[src/rtl/ccm_pkg.sv]
// Shared types and constants for the colour-correction coefficient controller.
package ccm_pkg;

    localparam int DEF_FRAC_BITS = 6;
    localparam int DEF_INT_BITS  = 6;
    localparam int COEFF_W       = DEF_INT_BITS + DEF_FRAC_BITS;
    localparam int NUM_COEFF     = 9;

    typedef logic signed [COEFF_W-1:0] coeff_t;

    localparam coeff_t ONE  = coeff_t'(1 << DEF_FRAC_BITS);
    localparam coeff_t ZERO = '0;

    // Element 0 is the rightmost in the concatenation (row*3+col indexing).
    localparam logic [NUM_COEFF-1:0][COEFF_W-1:0] IDENTITY =
        {ONE, ZERO, ZERO, ZERO, ONE, ZERO, ZERO, ZERO, ONE};

    typedef enum logic [1:0] {
        IDLE  = 2'd0,
        DIRTY = 2'd1,
        ARMED = 2'd2
    } state_t;

endpackage

[src/rtl/ccm_coeff_ctrl_if.sv]
// Host-side coefficient write/commit bus.
interface ccm_cfg_if #(
    parameter int COEFF_W = ccm_pkg::COEFF_W
);
    logic               cfg_valid;
    logic               cfg_ready;
    logic [3:0]         cfg_addr;
    logic [COEFF_W-1:0] cfg_data;
    logic               cfg_commit;

    modport master (
        output cfg_valid,
        output cfg_addr,
        output cfg_data,
        output cfg_commit,
        input  cfg_ready
    );

    modport slave (
        input  cfg_valid,
        input  cfg_addr,
        input  cfg_data,
        input  cfg_commit,
        output cfg_ready
    );
endinterface

[src/rtl/ccm_coeff_bank.sv]
// Nine-entry coefficient register bank: one write port, full parallel load,
// asynchronous reset to the identity matrix.
module ccm_coeff_bank
    import ccm_pkg::*;
#(
    parameter int FRAC_BITS = DEF_FRAC_BITS,
    parameter int CW        = COEFF_W
) (
    input  logic                          clk,
    input  logic                          reset,
    input  logic                          we,
    input  logic [3:0]                    waddr,
    input  logic [CW-1:0]                 wdata,
    input  logic                          load,
    input  logic [NUM_COEFF-1:0][CW-1:0]  load_data,
    output logic [NUM_COEFF-1:0][CW-1:0]  q
);

    logic [CW-1:0] entry_reg [NUM_COEFF];

    genvar gi;
    generate
        for (gi = 0; gi < NUM_COEFF; gi++) begin : g_entry
            // Diagonal entries (0, 4, 8) reset to 1.0 in fixed point.
            localparam logic [CW-1:0] INIT = (gi % 4 == 0) ? CW'(1 << FRAC_BITS) : '0;

            always_ff @(posedge clk or posedge reset) begin
                if (reset) begin
                    entry_reg[gi] <= INIT;
                end else if (load) begin
                    entry_reg[gi] <= load_data[gi];
                end else if (we && (waddr == 4'(gi))) begin
                    entry_reg[gi] <= wdata;
                end
            end

            assign q[gi] = entry_reg[gi];
        end
    endgenerate

endmodule

[src/rtl/ccm_coeff_ctrl.sv]
// Shadow/active coefficient controller with frame-aligned atomic commit.
// Optional readback port enabled by defining CCM_READBACK_EN.
module ccm_coeff_ctrl
    import ccm_pkg::*;
#(
    parameter int  FRAC_BITS = DEF_FRAC_BITS,
    parameter int  INT_BITS  = DEF_INT_BITS,
    localparam int CW        = INT_BITS + FRAC_BITS
) (
    input  logic                                clk,
    input  logic                                reset,
    ccm_cfg_if.slave                            cfg,
    input  logic                                frame_start,
    output logic signed [NUM_COEFF-1:0][CW-1:0] cc_coeff,
    output logic                                pending,
    output logic                                dirty,
    output logic                                cfg_err,
    output logic [7:0]                          swap_count
`ifdef CCM_READBACK_EN
    ,
    input  logic [3:0]                          rd_addr,
    input  logic                                rd_bank,
    output logic [CW-1:0]                       rd_data
`endif
);

    state_t     state_reg;
    logic       cfg_ready_reg;
    logic       pending_reg;
    logic       dirty_reg;
    logic       cfg_err_reg;
    logic [7:0] swap_count_reg;

    logic [NUM_COEFF-1:0][CW-1:0] shadow_q;
    logic [NUM_COEFF-1:0][CW-1:0] active_q;

    logic accept;
    logic addr_ok;
    logic swap;

    assign accept  = cfg.cfg_valid & cfg_ready_reg;
    assign addr_ok = cfg.cfg_addr < 4'(NUM_COEFF);
    assign swap    = (state_reg == ARMED) & frame_start;

    // cfg_ready is low only while armed, so the shadow never changes under a pending swap.
    ccm_coeff_bank #(.FRAC_BITS(FRAC_BITS), .CW(CW)) u_shadow (
        .clk       (clk),
        .reset     (reset),
        .we        (accept & addr_ok),
        .waddr     (cfg.cfg_addr),
        .wdata     (cfg.cfg_data),
        .load      (1'b0),
        .load_data ('0),
        .q         (shadow_q)
    );

    ccm_coeff_bank #(.FRAC_BITS(FRAC_BITS), .CW(CW)) u_active (
        .clk       (clk),
        .reset     (reset),
        .we        (1'b0),
        .waddr     (4'd0),
        .wdata     ('0),
        .load      (swap),
        .load_data (shadow_q),
        .q         (active_q)
    );

    always_ff @(posedge clk or posedge reset) begin
        if (reset) begin
            state_reg      <= IDLE;
            cfg_ready_reg  <= 1'b1;
            pending_reg    <= 1'b0;
            dirty_reg      <= 1'b0;
            cfg_err_reg    <= 1'b0;
            swap_count_reg <= 8'd0;
        end else begin
            if (accept && !addr_ok) begin
                cfg_err_reg <= 1'b1;
            end
            case (state_reg)
                IDLE, DIRTY: begin
                    // A same-cycle write lands in the shadow before the commit freezes it.
                    if (cfg.cfg_commit) begin
                        state_reg     <= ARMED;
                        cfg_ready_reg <= 1'b0;
                        pending_reg   <= 1'b1;
                        dirty_reg     <= 1'b1;
                    end else if (accept && addr_ok) begin
                        state_reg <= DIRTY;
                        dirty_reg <= 1'b1;
                    end
                end
                ARMED: begin
                    if (frame_start) begin
                        state_reg      <= IDLE;
                        cfg_ready_reg  <= 1'b1;
                        pending_reg    <= 1'b0;
                        dirty_reg      <= 1'b0;
                        swap_count_reg <= swap_count_reg + 8'd1;
                    end
                end
                default: begin
                    state_reg     <= IDLE;
                    cfg_ready_reg <= 1'b1;
                    pending_reg   <= 1'b0;
                    dirty_reg     <= 1'b0;
                end
            endcase
        end
    end

    assign cfg.cfg_ready = cfg_ready_reg;
    assign cc_coeff      = active_q;
    assign pending       = pending_reg;
    assign dirty         = dirty_reg;
    assign cfg_err       = cfg_err_reg;
    assign swap_count    = swap_count_reg;

`ifdef CCM_READBACK_EN
    logic [CW-1:0] rd_data_reg;

    always_ff @(posedge clk or posedge reset) begin
        if (reset) begin
            rd_data_reg <= '0;
        end else if (rd_addr < 4'(NUM_COEFF)) begin
            rd_data_reg <= rd_bank ? shadow_q[rd_addr] : active_q[rd_addr];
        end else begin
            rd_data_reg <= '0;
        end
    end

    assign rd_data = rd_data_reg;
`endif

endmodule

[src/flat_wrapper.sv]
// flat-port wrapper written by rule: the top's interface ports become plain ports
module ccm_coeff_ctrl_flat import ccm_pkg::*;
#(
    parameter int  FRAC_BITS = DEF_FRAC_BITS,
    parameter int  INT_BITS  = DEF_INT_BITS,
    localparam int CW        = INT_BITS + FRAC_BITS
)
  (clk, reset, frame_start, cc_coeff, pending, dirty, cfg_err, swap_count, cfg_cfg_valid, cfg_cfg_addr, cfg_cfg_data, cfg_cfg_commit, cfg_cfg_ready);
  ccm_cfg_if cfg_i ();
  input  logic clk;
  input  logic reset;
  input  logic frame_start;
  output logic signed [NUM_COEFF-1:0][CW-1:0] cc_coeff;
  output logic pending;
  output logic dirty;
  output logic cfg_err;
  output logic [7:0] swap_count;
  input wire logic [$bits(cfg_i.cfg_valid)-1:0] cfg_cfg_valid;
  input wire logic [$bits(cfg_i.cfg_addr)-1:0] cfg_cfg_addr;
  input wire logic [$bits(cfg_i.cfg_data)-1:0] cfg_cfg_data;
  input wire logic [$bits(cfg_i.cfg_commit)-1:0] cfg_cfg_commit;
  output wire logic [$bits(cfg_i.cfg_ready)-1:0] cfg_cfg_ready;
  assign cfg_i.cfg_valid = cfg_cfg_valid;
  assign cfg_i.cfg_addr = cfg_cfg_addr;
  assign cfg_i.cfg_data = cfg_cfg_data;
  assign cfg_i.cfg_commit = cfg_cfg_commit;
  assign cfg_cfg_ready = cfg_i.cfg_ready;
  ccm_coeff_ctrl #(.FRAC_BITS(FRAC_BITS), .INT_BITS(INT_BITS)) u_core (.clk(clk), .reset(reset), .cfg(cfg_i), .frame_start(frame_start), .cc_coeff(cc_coeff), .pending(pending), .dirty(dirty), .cfg_err(cfg_err), .swap_count(swap_count));
endmodule
[config.mk]
export PLATFORM = ihp-sg13g2
export DESIGN_NAME = ccm_coeff_ctrl_flat
export DESIGN_NICKNAME = d
export VERILOG_FILES = /design/src/rtl/ccm_pkg.sv /design/src/rtl/ccm_coeff_ctrl_if.sv /design/src/rtl/ccm_coeff_bank.sv /design/src/rtl/ccm_coeff_ctrl.sv /design/src/flat_wrapper.sv
export SDC_FILE = /design/constraint.sdc
export NUM_CORES = 1
export LEC_CHECK = 0
export BUFFER_PORTS_ARGS = -buffer_cell sg13g2_buf_2
export CAP_MARGIN = 30
export CORE_MARGIN = 22
export CORE_UTILIZATION = 40
export DETAILED_ROUTE_END_ITERATION = 7
export GPL_TIMING_DRIVEN = 1
export PLACE_DENSITY = 0.71
export SKIP_CTS_REPAIR_TIMING = 1
export SLEW_MARGIN = 20
export SYNTH_ARGS = -nofsm -noshare
export SYNTH_HDL_FRONTEND = slang
export SYNTH_SLANG_ARGS = --single-unit
[constraint.sdc]
create_clock -name clk -period 5.64 [get_ports clk]
set_input_delay 0.564 -clock clk [delete_from_list [all_inputs] [get_ports clk]]
set_output_delay 0.564 -clock clk [all_outputs]
set_load 0.02 [all_outputs]
## Word-level counts from Yosys, hierarchy flattened

Index checks and enable logic that the tools add are counted.
Widths: inputs -> output; s select.

| word-level totals | value |
|---|---|
| word-level logic and storage cells | 73 |
| bits of input ports | 21 |
| output and inout port bits | 120 |
| register bits | 230 |

| operators by class | value |
|---|---|
| $lt $le $gt $ge | 1 |
| reductions and logical operators | 18 |
| bitwise gates (word level) | 3 |
| equality and inequality tests | 13 |
| mux-type cells | 13 |
| add/sub/neg operators | 1 |

Operator list:

| cell | number |
|---|---|
| $eq 4x3->1 const B | 4 |
| $logic_and 1x1->1 | 11 |
| $add 8x1->8 const B | 1 |
| $eq 4x2->1 const B | 2 |
| $mux 1 | 6 |
| $mux 2 | 3 |
| $pmux 1 s2 | 3 |
| $reduce_and 2->1 | 3 |
| $eq 4x1->1 const B | 1 |
| $eq 4x4->1 const B | 1 |
| $logic_not 4->1 | 1 |
| $lt 4x4->1 const B | 1 |
| $ne 2x2->1 const B | 2 |
| $pmux 2 s2 | 1 |
| $and 1x1->1 | 3 |
| $ne 3x2->1 const B | 1 |
| $eq 2x1->1 const B | 1 |
| $eq 2x2->1 const B | 1 |
| $logic_not 2->1 | 1 |
| $reduce_or 2->1 | 1 |
| $logic_not 1->1 | 1 |

## Logic depth before layout (Yosys ltp)

Gate-level depths: netlist (run 1).

| depth | value |
|---|---|
| depth in word-level cells | 5 |
| depth in mapped cells | 6 |

## By module

Synthesis (run 1) repeated with hierarchy kept, for this count alone.

| unflattened totals | value |
|---|---|
| cells, all modules | 1,638 |
| area, all modules | 25,290.0 um^2 |

By module, submodules not included:

| module | area each (um^2) | cells each | times used | seq. area each (um^2) |
|---|---|---|---|---|
| ccm_coeff_bank | 12,059.9 | 786 | 2 | 5,290.8 |
| ccm_coeff_ctrl | 1,170.3 | 66 | 1 | 685.8 |

## Worst setup path after synthesis (run 1)

Ideal clock, no wire load.

| timing | value |
|---|---|
| kind | in2reg |
| start | input cfg_cfg_addr[2] |
| end | register u_core.u_shadow.entry_reg (netlist bit u_core.u_shadow.q[0]) |
| data arrival time | 1.215 ns |
| path slack | 4.308 ns |
| required time | 5.522 ns |
| buffers on the path | 2 |
| cell stages on the path | 5 |
| path through | buf_4 nor4_1 nand2_1 buf_4 mux2_1 |

| on the way | value |
|---|---|
| word-level cells in the longest chain between the ends | 3 |
| elaborated cells on any way between the ends | 4 |
| classes of those cells | order compare: 1; bitwise: 1; reduce/logical: 2 |

Ends and longest elaborated chain:

| what | line | source |
|---|---|---|
| from (decl) | flat_wrapper.sv:19 | `input wire logic [$bits(cfg_i.cfg_addr)-1:0] cfg_cfg_addr;` |
| $lt 4x4->1 | ccm_coeff_ctrl.sv:42 | `assign addr_ok = cfg.cfg_addr < 4'(NUM_COEFF);` |
| $and 1x1->1 | ccm_coeff_ctrl.sv:49 | `.we (accept & addr_ok),` |
| $logic_and 1x1->1 (*) | ccm_coeff_bank.sv:32 | `end else if (we && (waddr == 4'(gi))) begin` |
| to (signal, indexed assignment) | ccm_coeff_bank.sv:31 | `entry_reg[gi] <= load_data[gi];` |
| to (signal, indexed assignment) | ccm_coeff_bank.sv:33 | `entry_reg[gi] <= wdata;` |
| to (decl) | ccm_coeff_bank.sv:19 | `logic [CW-1:0] entry_reg [NUM_COEFF];` |

Mark *: on every way between the ends. The rest lies on a longest branch, timed or not.
A chain may end at the register's enable or synchronous reset.

## Worst setup path after layout (run 1)

| timing | value |
|---|---|
| start | input frame_start |
| end | register u_core.u_active.entry_reg (netlist bit u_core.u_active.q[4]) |

| on the way | value |
|---|---|
| word-level cells in the longest chain between the ends | 1 |

Ends and longest elaborated chain:

| what | line | source |
|---|---|---|
| from (decl) | flat_wrapper.sv:12 | `input logic frame_start;` |
| $and 1x1->1 | ccm_coeff_ctrl.sv:43 | `assign swap = (state_reg == ARMED) & frame_start;` |
| to (signal, indexed assignment) | ccm_coeff_bank.sv:31 |  |
| to (signal, indexed assignment) | ccm_coeff_bank.sv:33 |  |
| to (decl) | ccm_coeff_bank.sv:19 |  |

No other way between the ends.

==> flow_summary.json, run 1 <==
{
  "ys_seq_area_share_pct": 69.6,
  "hold_class": "reg -> reg",
  "p_total_uw": 5330,
  "syn2layout_area_growth_pct": 19.0,
  "wire_per_inst_um": 39.0,
  "pin_count": 141,
  "worstHoldPathCells": 1,
  "whs_ns": 0.282,
  "clock-root-buffer": "buf_8",
  "clock_latency_ns": 0.29,
  "start_util_pct": 40.2,
  "grt_use_total_pct": 6.56,
  "cts_buffers": 38,
  "ys_ff_latch": 230,
  "fp.dieH_um": 245,
  "clk_pin_slew_ns": 0.03,
  "wirelength_um": 30000,
  "die_w_um": 245,
  "p_int_uw": 4260,
  "start_kind": "input port",
  "wl_metal3_um": 14800,
  "finalNetCount": 787,
  "finalCritPeriodShare_pct": 32.2,
  "hold_viol_final": 0,
  "synth_nets": 571,
  "first_pass_iters": 4,
  "via_count": 4724,
  "wirelength_metal2_um": 15100,
  "antenna_found_initial": 0,
  "arrival_ns": 1.99,
  "diodes": 0,
  "tns_ns": 0,
  "cap_violations": 0,
  "n_tap_cell": 0,
  "power.leakage_uw": 1.48,
  "port-buffer-count": 140,
  "syn_area_um2": 16200,
  "top_layer": "Metal4",
  "clock_skew_ns": 0.00668,
  "viasPerCell": 6.15,
  "drc": 0,
  "outcome": "finished, final reports clean",
  "cts.sinks": 230,
  "p_clk_share_pct": 26.4,
  "final_layout_size_suffix_gt1_share_pct": 24.0,
  "core_area_um2": 40300,
  "worst_ir_drop_vdd_mv": 9.03,
  "drtIter0Drc": 127,
  "clk_path_buf_depth": 3,
  "die_area_um2": 60100,
  "finalCriticalPeriod_ns": 1.82,
  "grt_pass1_wl_um": 43900,
  "cp_max_fo": 8,
  "syn_area_per_cell_um2": 29.4,
  "drv_fanout": 0,
  "seq_power_share_pct": 58.2,
  "dp_hpwl_um": 22800,
  "grt_pass1_vias": 5459,
  "cts_tree": "done",
  "required_ns": 5.81,
  "htree_levels": 3,
  "num_rows": 53,
  "swShare_pct": 19.9,
  "powerDensity_nw_per_um2": 276,
  "synth_cell_types": 25,
  "finalSetupViolCount": 0,
  "maxSlewViolCount": 0,
  "route.antenna.remaining_nets": 0,
  "gr-total-overflow": 0,
  "criticalPathCategory": "in -> reg",
  "wl_metal4_um": 89,
  "gp_congestion": 0.537,
  "yosysWarnings": 1,
  "grt_max_degree": 9,
  "max_freq_ghz": 0.550,
  "n_fill_cell": 2128,
  "slew-limit-headroom_pct": 79.3,
  "rr_worst_depth": 6,
  "rsz0062_at_grt": "false",
  "syn-instance-count": 550,
  "power_switching_uw": 1060,
  "worstMarginPinSlew_ns": 0.518,
  "end_kind": "flop",
  "pwr-share-comb_pct": 15.4
}
==> synth_stat cells <==
cell type  count  area, um2
buf_8          2       47.2
a21oi_1        1       9.07
o21ai_1        3       27.2
a21o_1         1       12.7
buf_4         12        174
nor2_1         8       58.1
dfrbpq_1     230      11300
nand3_1        3       27.2
nor2_2         1       10.9
nand3b_1       1       12.7
or2_1          1       9.07
buf_1         19        138
nor2b_2        1       12.7
nand2_1        7       50.8
a22oi_1        1       10.8
xor2_1         4       58.1
mux2_1       217       3940
and2_1         1       9.07
inv_1         13       70.8
nor3_1         4       36.3
buf_2          6       54.4
nand4_1        5       54.4
nor4_1         3       32.7
nor2b_1        2       18.1
xnor2_1        4       58.1
==> worst max-delay path, cell delays in order <==
cell	delay [ns]
buf_2	0.06
nand3b_1	0.29
buf_1	0.25
buf_1	0.24
buf_1	0.21
buf_1	0.20
mux2_1	0.17
==> through the flow <==
| step | worst slack (ns) | area (um2) | utilization [%] | std cells |
|---|---|---|---|---|
| 5_1_grt | 3.74 | 19300 | 47.8 | 768 |
| 3_3_place_gp | 3.55 | 17600 | 43.7 | 726 |
| 6_report | 3.82 | 19300 | 47.8 | 768 |
| 4_1_cts | 3.82 | 19300 | 47.8 | 768 |
| 2_1_floorplan | 0.977 | 16200 | - | 550 |
| 3_5_place_dp | 3.52 | 17600 | 43.7 | 726 |
==> power groups by stage <==
stage          Combinational, uW  Sequential [uW]  Clock, uW
5_1_grt                      885             3150       1480
3_3_place_gp                 827             3120          0
2_1_floorplan                340             3260          0
6_report                     818             3100       1410
4_1_cts                      838             3110       1420
3_5_place_dp                 838             3120          0
==> cell families after synthesis <==
logic type | count (synthesis) | synth area share [%]
buffers and inverters | 52 | 2.99
flip-flops | 230 | 69.6
XOR/XNOR | 8 | 0.717
AND/OR/NAND/NOR | 37 | 2.05
multiplexers | 217 | 24.3
AO/OA/AOI/OAI | 6 | 0.369
==> layout make-up <==
cell class / count / area (um2) / share of cell area, %
repair buffers: 215 / 1810 / 9.42
clock buffers: 41 / 1660 / 8.63
inverters: 13 / 70.8 / 0.367
clock inverters: 1 / 7.26 / 0.0377
flip-flops and latches: 230 / 11300 / 58.5
multi-input cells: 268 / 4450 / 23.1
==> path summary, 6_finish.rpt <==
check	startpoint	slack (ns)	endpoint
max reg2reg	u_core.state_reg[1]	3.87	u_core.u_active.q[4]
min	u_core.swap_count[7]	0.28	u_core.swap_count[7]
max	frame_start	3.82	u_core.u_active.q[4]
min reg2reg	u_core.swap_count[7]	0.28	u_core.swap_count[7]
max in group asynchronous	reset	3.86	u_core.u_active.q[53]
min in group asynchronous	reset	0.64	u_core.u_active.q[15]
==> cells in the final DEF, fill, tap and decap left out <==
| master | netlist | layout |
|---|---|---|
| dfrbpq_1 | 230 | 230 |
| mux2_1 | 217 | 217 |
| buf_2 | 6 | 140 |
| buf_1 | 19 | 75 |
| buf_16 | 0 | 32 |
| inv_1 | 13 | 13 |
| buf_8 | 2 | 9 |
| nor2_1 | 8 | 8 |
| nand2_1 | 7 | 7 |
| nand4_1 | 5 | 5 |
| xnor2_1 | 4 | 4 |
| nor3_1 | 4 | 4 |
| xor2_1 | 4 | 4 |
| nand3_1 | 3 | 3 |
| nor4_1 | 3 | 3 |
| o21ai_1 | 3 | 3 |
| nor2b_1 | 2 | 2 |
| and2_1 | 1 | 1 |
| nor2_2 | 1 | 1 |
| nor2b_2 | 1 | 1 |
| nand3b_1 | 1 | 1 |
| or2_1 | 1 | 1 |
| a21oi_1 | 1 | 1 |
| a21o_1 | 1 | 1 |
| a22oi_1 | 1 | 1 |
| inv_2 | 0 | 1 |
==> routing by layer <==
metal | up-vias | global-route usage, %
Metal5 | - | 0
Metal4 | 0 | 0
Metal3 | 22 | 11.6
Metal2 | 2170 | 14.9
Metal1 | 2532 | -
(Power assumes the default switching activity.)
==> run 2, diff against run 1 <==
--- a/config.mk
+++ b/config.mk
@@ -5,6 +5,7 @@
 export SDC_FILE = /design/constraint.sdc
 export NUM_CORES = 1
 export LEC_CHECK = 0
+export ABC_AREA = 1
 export BUFFER_PORTS_ARGS = -buffer_cell sg13g2_buf_2
 export CAP_MARGIN = 30
 export CORE_MARGIN = 22
==> constraint.sdc (replaced) <==
create_clock -name clk -period 1.8 [get_ports clk]
set_input_delay 0.18 -clock clk [delete_from_list [all_inputs] [get_ports clk]]
set_output_delay 0.18 -clock clk [all_outputs]
set_load 0.02 [all_outputs]
==> run 2 against run 1 <==
  * Die area increased by 1.5%
  * Final cell count increased by 25%
  * Sequential cell count unchanged
  * Largest cell class unchanged
  * Via count increased by 23%
  * Register-to-register slack got worse by 3.4 ns
  * Routed wire length increased by 8.5%
==> flow_summary.json, run 2 <==
{
  "outcome": "finished, final reports clean",
  "route.antenna.remaining_nets": 0,
  "synth_common_cells": "230 x dfrbpq_1, 105 x mux2_1, 105 x nand2_1",
  "rsz0062_at_grt": "false",
  "power.leakage_uw": 1.44,
  "cts.sinks": 230,
  "start_util_pct": 40.6,
  "wire_per_inst_um": 33.9,
  "antenna_found_initial": 0,
  "max_freq_ghz": 0.727,
  "placed_area_um2": 18200,
  "seq_power_share_pct": 57.1,
  "synth_cell_types": 21,
  "fp.dieH_um": 247,
  "cap_violations": 0,
  "hold_start": "cfg_cfg_data[9]",
  "finalCriticalPeriod_ns": 1.38,
  "hold_class": "in -> reg",
  "clk_pin_slew_ns": 0.03,
  "worstHoldPathCells": 3,
  "r2r_setup_slack_ns": 0.42,
  "final_cell_mix": "230 x dfrbpq_1, 154 x buf_2, 105 x nand2_1, 105 x mux2_1, 88 x o21ai_1",
  "worst-path-buf-inv": 2,
  "p_clk_share_pct": 25.1,
  "p_int_uw": 13800,
  "grt_pass1_wl_um": 48300,
  "grt_max_degree": 9,
  "final_layout_size_suffix_gt1_share_pct": 26.4,
  "die_w_um": 247,
  "powerDensity_nw_per_um2": 888,
  "drv_fanout": 0,
  "via_count": 5801,
  "arrival_ns": 1.54,
  "synth_top_area_share_pct": 68.3,
  "r2r_end": "u_core.swap_count[3]",
  "finalNetCount": 976,
  "synth_area_leader_cell": "dfrbpq_1",
  "syn-instance-count": 710,
  "crit_family": "simple AND/OR/NAND/NOR gates",
  "port-buffer-count": 140,
  "n_tap_cell": 0,
  "clock_skew_ns": 0.00633,
  "drtIter0Drc": 255,
  "finalCritPeriodShare_pct": 76.4,
  "n_fill_cell": 2227,
  "pre_cts_slack_ns": 0.390,
  "ys_ff_latch": 230,
  "required_ns": 1.96,
  "slew-limit-headroom_pct": 84.2,
  "pin_count": 141,
  "diodes": 0,
  "rr_worst_depth": 7,
  "yosysMostFrequentCell": "dfrbpq_1",
  "final_common_cell": "dfrbpq_1",
  "dp_hpwl_um": 24000,
  "max_stage_delay_ns": 0.32,
  "power_switching_uw": 3770,
  "hold_viol_final": 0,
  "worst_ir_drop_vdd_mv": 14.4,
  "synth_ff_type": "dfrbpq_1",
  "viasPerCell": 6.06,
  "r2r_start": "u_core.state_reg[1]",
  "gp_congestion": 0.537,
  "swShare_pct": 21.4,
  "end_kind": "flop",
  "setup_slack_ns": 0.425,
  "clk_path_buf_depth": 3,
  "cp_max_fo": 8,
  "synth_area_leaders": "dfrbpq_1 68%, mux2_1 12%, o21ai_1 4.8%, nand2_1 4.6%, nand2_2 2.9%",
  "cts_buffers": 38,
  "gr-total-overflow": 0,
  "syn_area_um2": 16500,
  "final_area_um2": 19800,
  "htree_levels": 3,
  "synth_nets": 731,
  "core_area_um2": 40600,
  "drc": 0,
  "wirelength_um": 32500,
  "regArea_um2": 11300,
  "clock_latency_ns": 0.29,
  "multiInputGateArea_um2": 4590,
  "critPathSlowestCell": "nand2_1",
  "criticalPathCategory": "reg -> reg",
  "grt_pass1_vias": 6305,
  "pwr-share-comb_pct": 17.7,
  "num_rows": 53,
  "finalSetupViolCount": 0,
  "tns_ns": 0,
  "grt_use_total_pct": 7.05,
  "yosysWarnings": 1,
  "maxSlewViolCount": 0,
  "die_area_um2": 61000,
  "hold_end": "u_core.u_shadow.q[93]",
  "start_kind": "flop",
  "ys_seq_area_share_pct": 68.3,
  "cts_tree": "done",
  "syn_area_per_cell_um2": 23.2,
  "worstMarginPinSlew_ns": 0.395,
  "crit_path_cell_trace": "inv_1, nor2_1, nand2_1, buf_4, nor3_1, a21oi_1, nor2b_1",
  "syn2layout_area_growth_pct": 20.2,
  "clock-root-buffer": "buf_8",
  "first_pass_iters": 4
}
[run 2: worst max-delay path by stage]
stage	startpoint	to	slack (ns)	cells past startpoint
detailed placement	u_core.state_reg[1]	u_core.swap_count[3]	0.39	7
floorplan	reset	u_core.cfg.cfg_ready	0.40	1
finish	u_core.state_reg[1]	u_core.swap_count[3]	0.42	7
global placement	cfg_cfg_addr[0]	u_core.u_shadow.q[64]	0.47	8
CTS	u_core.state_reg[1]	u_core.swap_count[3]	0.37	7
global route	u_core.state_reg[1]	u_core.swap_count[3]	0.30	7
[run 2: kinds of logic (layout without fill, tap and decap cells)]
family	after synthesis	count (layout)	share of synthesized area, %
simple gates	204	204	10.5
flops	230	230	68.3
mux	105	105	11.6
buf+inv	70	317	3.81
xor+xnor	5	5	0.440
compound gates	96	96	5.34
[run 2: cell type report]
class,count,share of cell area (%)
clock buffer,41,8.39
clock inverter,1,0.0366
inverter,30,0.851
multi-input combinational,410,23.2
sequential,230,56.8
timing repair buffer,245,10.7
[run 2: per-layer routing]
| layer | share of wire [%] | global-route usage (%) | vias to the layer above | routed length, um |
|---|---|---|---|---|
| Metal4 | 0.79 | 0 | 0 | 257 |
| Metal1 | - | - | 3069 | - |
| Metal3 | 48 | 12.2 | 50 | 15600 |
| Metal2 | 51 | 16.4 | 2682 | 16700 |
| Metal5 | 0 | 0 | - | 0 |
[run 2: worst register-to-register path, stage by stage, from the launching register on]
cell	delay, ns
dfrbpq_1	0.18
inv_1	0.06
nor2_1	0.11
nand2_1	0.32
buf_4	0.19
nor3_1	0.19
a21oi_1	0.13
nor2b_1	0.07
[run 2: metrics by stage]
stage	utilization, %	std cells	hold slack [ns]	total power (uW)
finish	48.9	957	0.0844	17600
global route	48.9	957	0.0568	18300
CTS	48.9	957	0.0567	17800
detailed placement	44.7	915	0.280	13300
global placement	44.7	915	0.276	13300
floorplan	-	710	0.261	11800
[run 2: power by group through the flow]
| stage | clock network, uW | registers [uW] | logic (uW) |
|---|---|---|---|
| 2_1_floorplan | 0 | 10600 | 1240 |
| 3_3_place_gp | 0 | 10100 | 3140 |
| 3_5_place_dp | 0 | 10100 | 3190 |
| 4_1_cts | 4470 | 10100 | 3210 |
| 5_1_grt | 4650 | 10200 | 3410 |
| 6_report | 4430 | 10100 | 3120 |
==> run 3, diff against run 2 <==
--- a/config.mk
+++ b/config.mk
@@ -5,14 +5,14 @@
 export SDC_FILE = /design/constraint.sdc
 export NUM_CORES = 1
 export LEC_CHECK = 0
-export ABC_AREA = 1
+export ABC_AREA = 0
 export BUFFER_PORTS_ARGS = -buffer_cell sg13g2_buf_2
 export CAP_MARGIN = 30
 export CORE_MARGIN = 22
 export CORE_UTILIZATION = 40
 export DETAILED_ROUTE_END_ITERATION = 7
 export GPL_TIMING_DRIVEN = 1
-export PLACE_DENSITY = 0.71
+export PLACE_DENSITY = 0.74
 export SKIP_CTS_REPAIR_TIMING = 1
 export SLEW_MARGIN = 20
 export SYNTH_ARGS = -nofsm -noshare
==> constraint.sdc (replaced) <==
create_clock -name clk -period 1.2 [get_ports clk]
set_input_delay 0.12 -clock clk [delete_from_list [all_inputs] [get_ports clk]]
set_output_delay 0.12 -clock clk [all_outputs]
set_load 0.02 [all_outputs]
==> run 3 against run 2 <==
  * Clock skew grew 0.0044 ns
  * Via count shrank 17%
  * Clock-buffer cell count is the same
  * Clock power grew 49%
  * Routed wire length shrank 6.9%
  * Global-route usage shrank 0.41 points
  * Worst hold slack lost 0.041 ns
==> flow_summary.json, run 3 (same netlist as run 1, synthesis figures left out) <==
{
  "core_area_um2": 40300,
  "endpoint": "u_core.u_shadow.q[1]",
  "cts_buffers": 38,
  "via_count": 4787,
  "gr-total-overflow": 0,
  "whs_ns": 0.0438,
  "wirelength_um": 30200,
  "cp.depth": 5,
  "finalNetCount": 813,
  "drc": 0,
  "wire_per_inst_um": 38.1,
  "hold_viol_final": 0,
  "slew-limit-headroom_pct": 89.2,
  "finalCriticalPeriod_ns": 1.10,
  "finalSetupViolCount": 0,
  "critPathSlowestCell": "nor4_1",
  "pin_count": 141,
  "port-buffer-count": 140,
  "dp_hpwl_um": 22700,
  "crit_path_cell_trace": "nor4_1, nand2_1, buf_4, buf_2, mux2_1",
  "clk_path_buf_depth": 3,
  "route.antenna.remaining_nets": 0,
  "syn2layout_area_growth_pct": 21.5,
  "worst_ir_drop_vdd_mv": 13.2,
  "die_area_um2": 60100,
  "final_cell_mix": "230 x dfrbpq_1, 217 x mux2_1, 168 x buf_2",
  "cts.sinks": 230,
  "power.leakage_uw": 1.46,
  "first_pass_iters": 4,
  "outcome": "finished, final reports clean",
  "max_freq_ghz": 0.907,
  "r2r_start": "u_core.cfg.cfg_ready",
  "rr_worst_depth": 5,
  "criticalPathCategory": "reg -> reg",
  "end_kind": "flop",
  "clock_latency_ns": 0.29,
  "max_stage_delay_ns": 0.24,
  "r2r_end": "u_core.u_shadow.q[1]",
  "cts_tree": "done",
  "die_w_um": 245,
  "gp_congestion": 0.547,
  "start_util_pct": 40.2,
  "drtIter0Drc": 158,
  "arrival_ns": 1.27,
  "worstMarginPinSlew_ns": 0.272,
  "utilization_pct": 48.8,
  "cap_violations": 0,
  "antenna_found_initial": 0,
  "clock-root-buffer": "buf_8",
  "final_common_cell": "dfrbpq_1",
  "finalCritPeriodShare_pct": 91.9,
  "htree_levels": 3,
  "grt_pass1_wl_um": 44500,
  "rsz0062_at_grt": "false",
  "clk_pin_slew_ns": 0.03,
  "num_rows": 53,
  "p_total_uw": 25100,
  "hold_class": "in -> reg",
  "drv_fanout": 0,
  "grt_use_total_pct": 6.64,
  "grt_pass1_vias": 5511,
  "fp.dieH_um": 245,
  "powerDensity_nw_per_um2": 1270,
  "diodes": 0,
  "crit_family": "simple AND/OR/NAND/NOR gates",
  "maxSlewViolCount": 0,
  "worstHoldPathCells": 2,
  "grt_max_degree": 9,
  "cp_max_fo": 8,
  "viasPerCell": 6.03,
  "cp-startpoint": "u_core.cfg.cfg_ready",
  "r2r_setup_slack_ns": 0.1,
  "clock_skew_ns": 0.0107,
  "worst-path-buf-inv": 2,
  "tns_ns": 0,
  "final_layout_size_suffix_gt1_share_pct": 28.8,
  "n_tap_cell": 0,
  "required_ns": 1.37,
  "start_kind": "flop"
}
run 3: area by class of cell:
cell class                 instances  area [um2]
sequential                       230       11300
timing repair buffer             241        2220
multi-input combinational        268        4450
clock inverter                     1        7.26
inverter                          13        83.5
clock buffer                      41        1660
fill                            2109       20600
run 3: through the flow:
| stage | instance area [um2] | cells | setup slack (ns) |
|---|---|---|---|
| floorplan | 16200 | 550 | 0.250 |
| global placement | 18000 | 751 | 0.0221 |
| detailed placement | 18000 | 752 | 0.0521 |
| CTS | 19700 | 794 | 0.0783 |
| global route | 19700 | 794 | 0.0168 |
| finish | 19700 | 794 | 0.0972 |
run 3: power breakdown:
group	internal, uW	switching [uW]
combinational	2010	1890
sequential	13700	893
clock	4420	2190
total	20100	4970
run 3: metal layers:
| layer | global-route usage, % | wire (um) | part of all wire [%] |
|---|---|---|---|
| Metal2 | 15.2 | 15700 | 52 |
| Metal3 | 11.7 | 14400 | 48 |
| Metal4 | 0 | 117 | 0.39 |
| Metal5 | 0 | 0 | 0 |
run 3: how the worst min path moves through the flow:
stage                                    start                     to
after global placement    u_core.swap_count[7]   u_core.swap_count[7]
after floorplan                 cfg_cfg_commit    u_core.state_reg[0]
after global routing           cfg_cfg_data[9]  u_core.u_shadow.q[81]
final                          cfg_cfg_data[8]  u_core.u_shadow.q[44]
after CTS                      cfg_cfg_data[9]  u_core.u_shadow.q[81]
after detailed placement  u_core.swap_count[7]   u_core.swap_count[7]
run 3: worst register-to-register path, stage by stage (launching register included):
cell and delay, ns:
dfrbpq_1 0.23, nor4_1 0.24, nand2_1 0.11, buf_4 0.11
buf_2 0.14, mux2_1 0.16
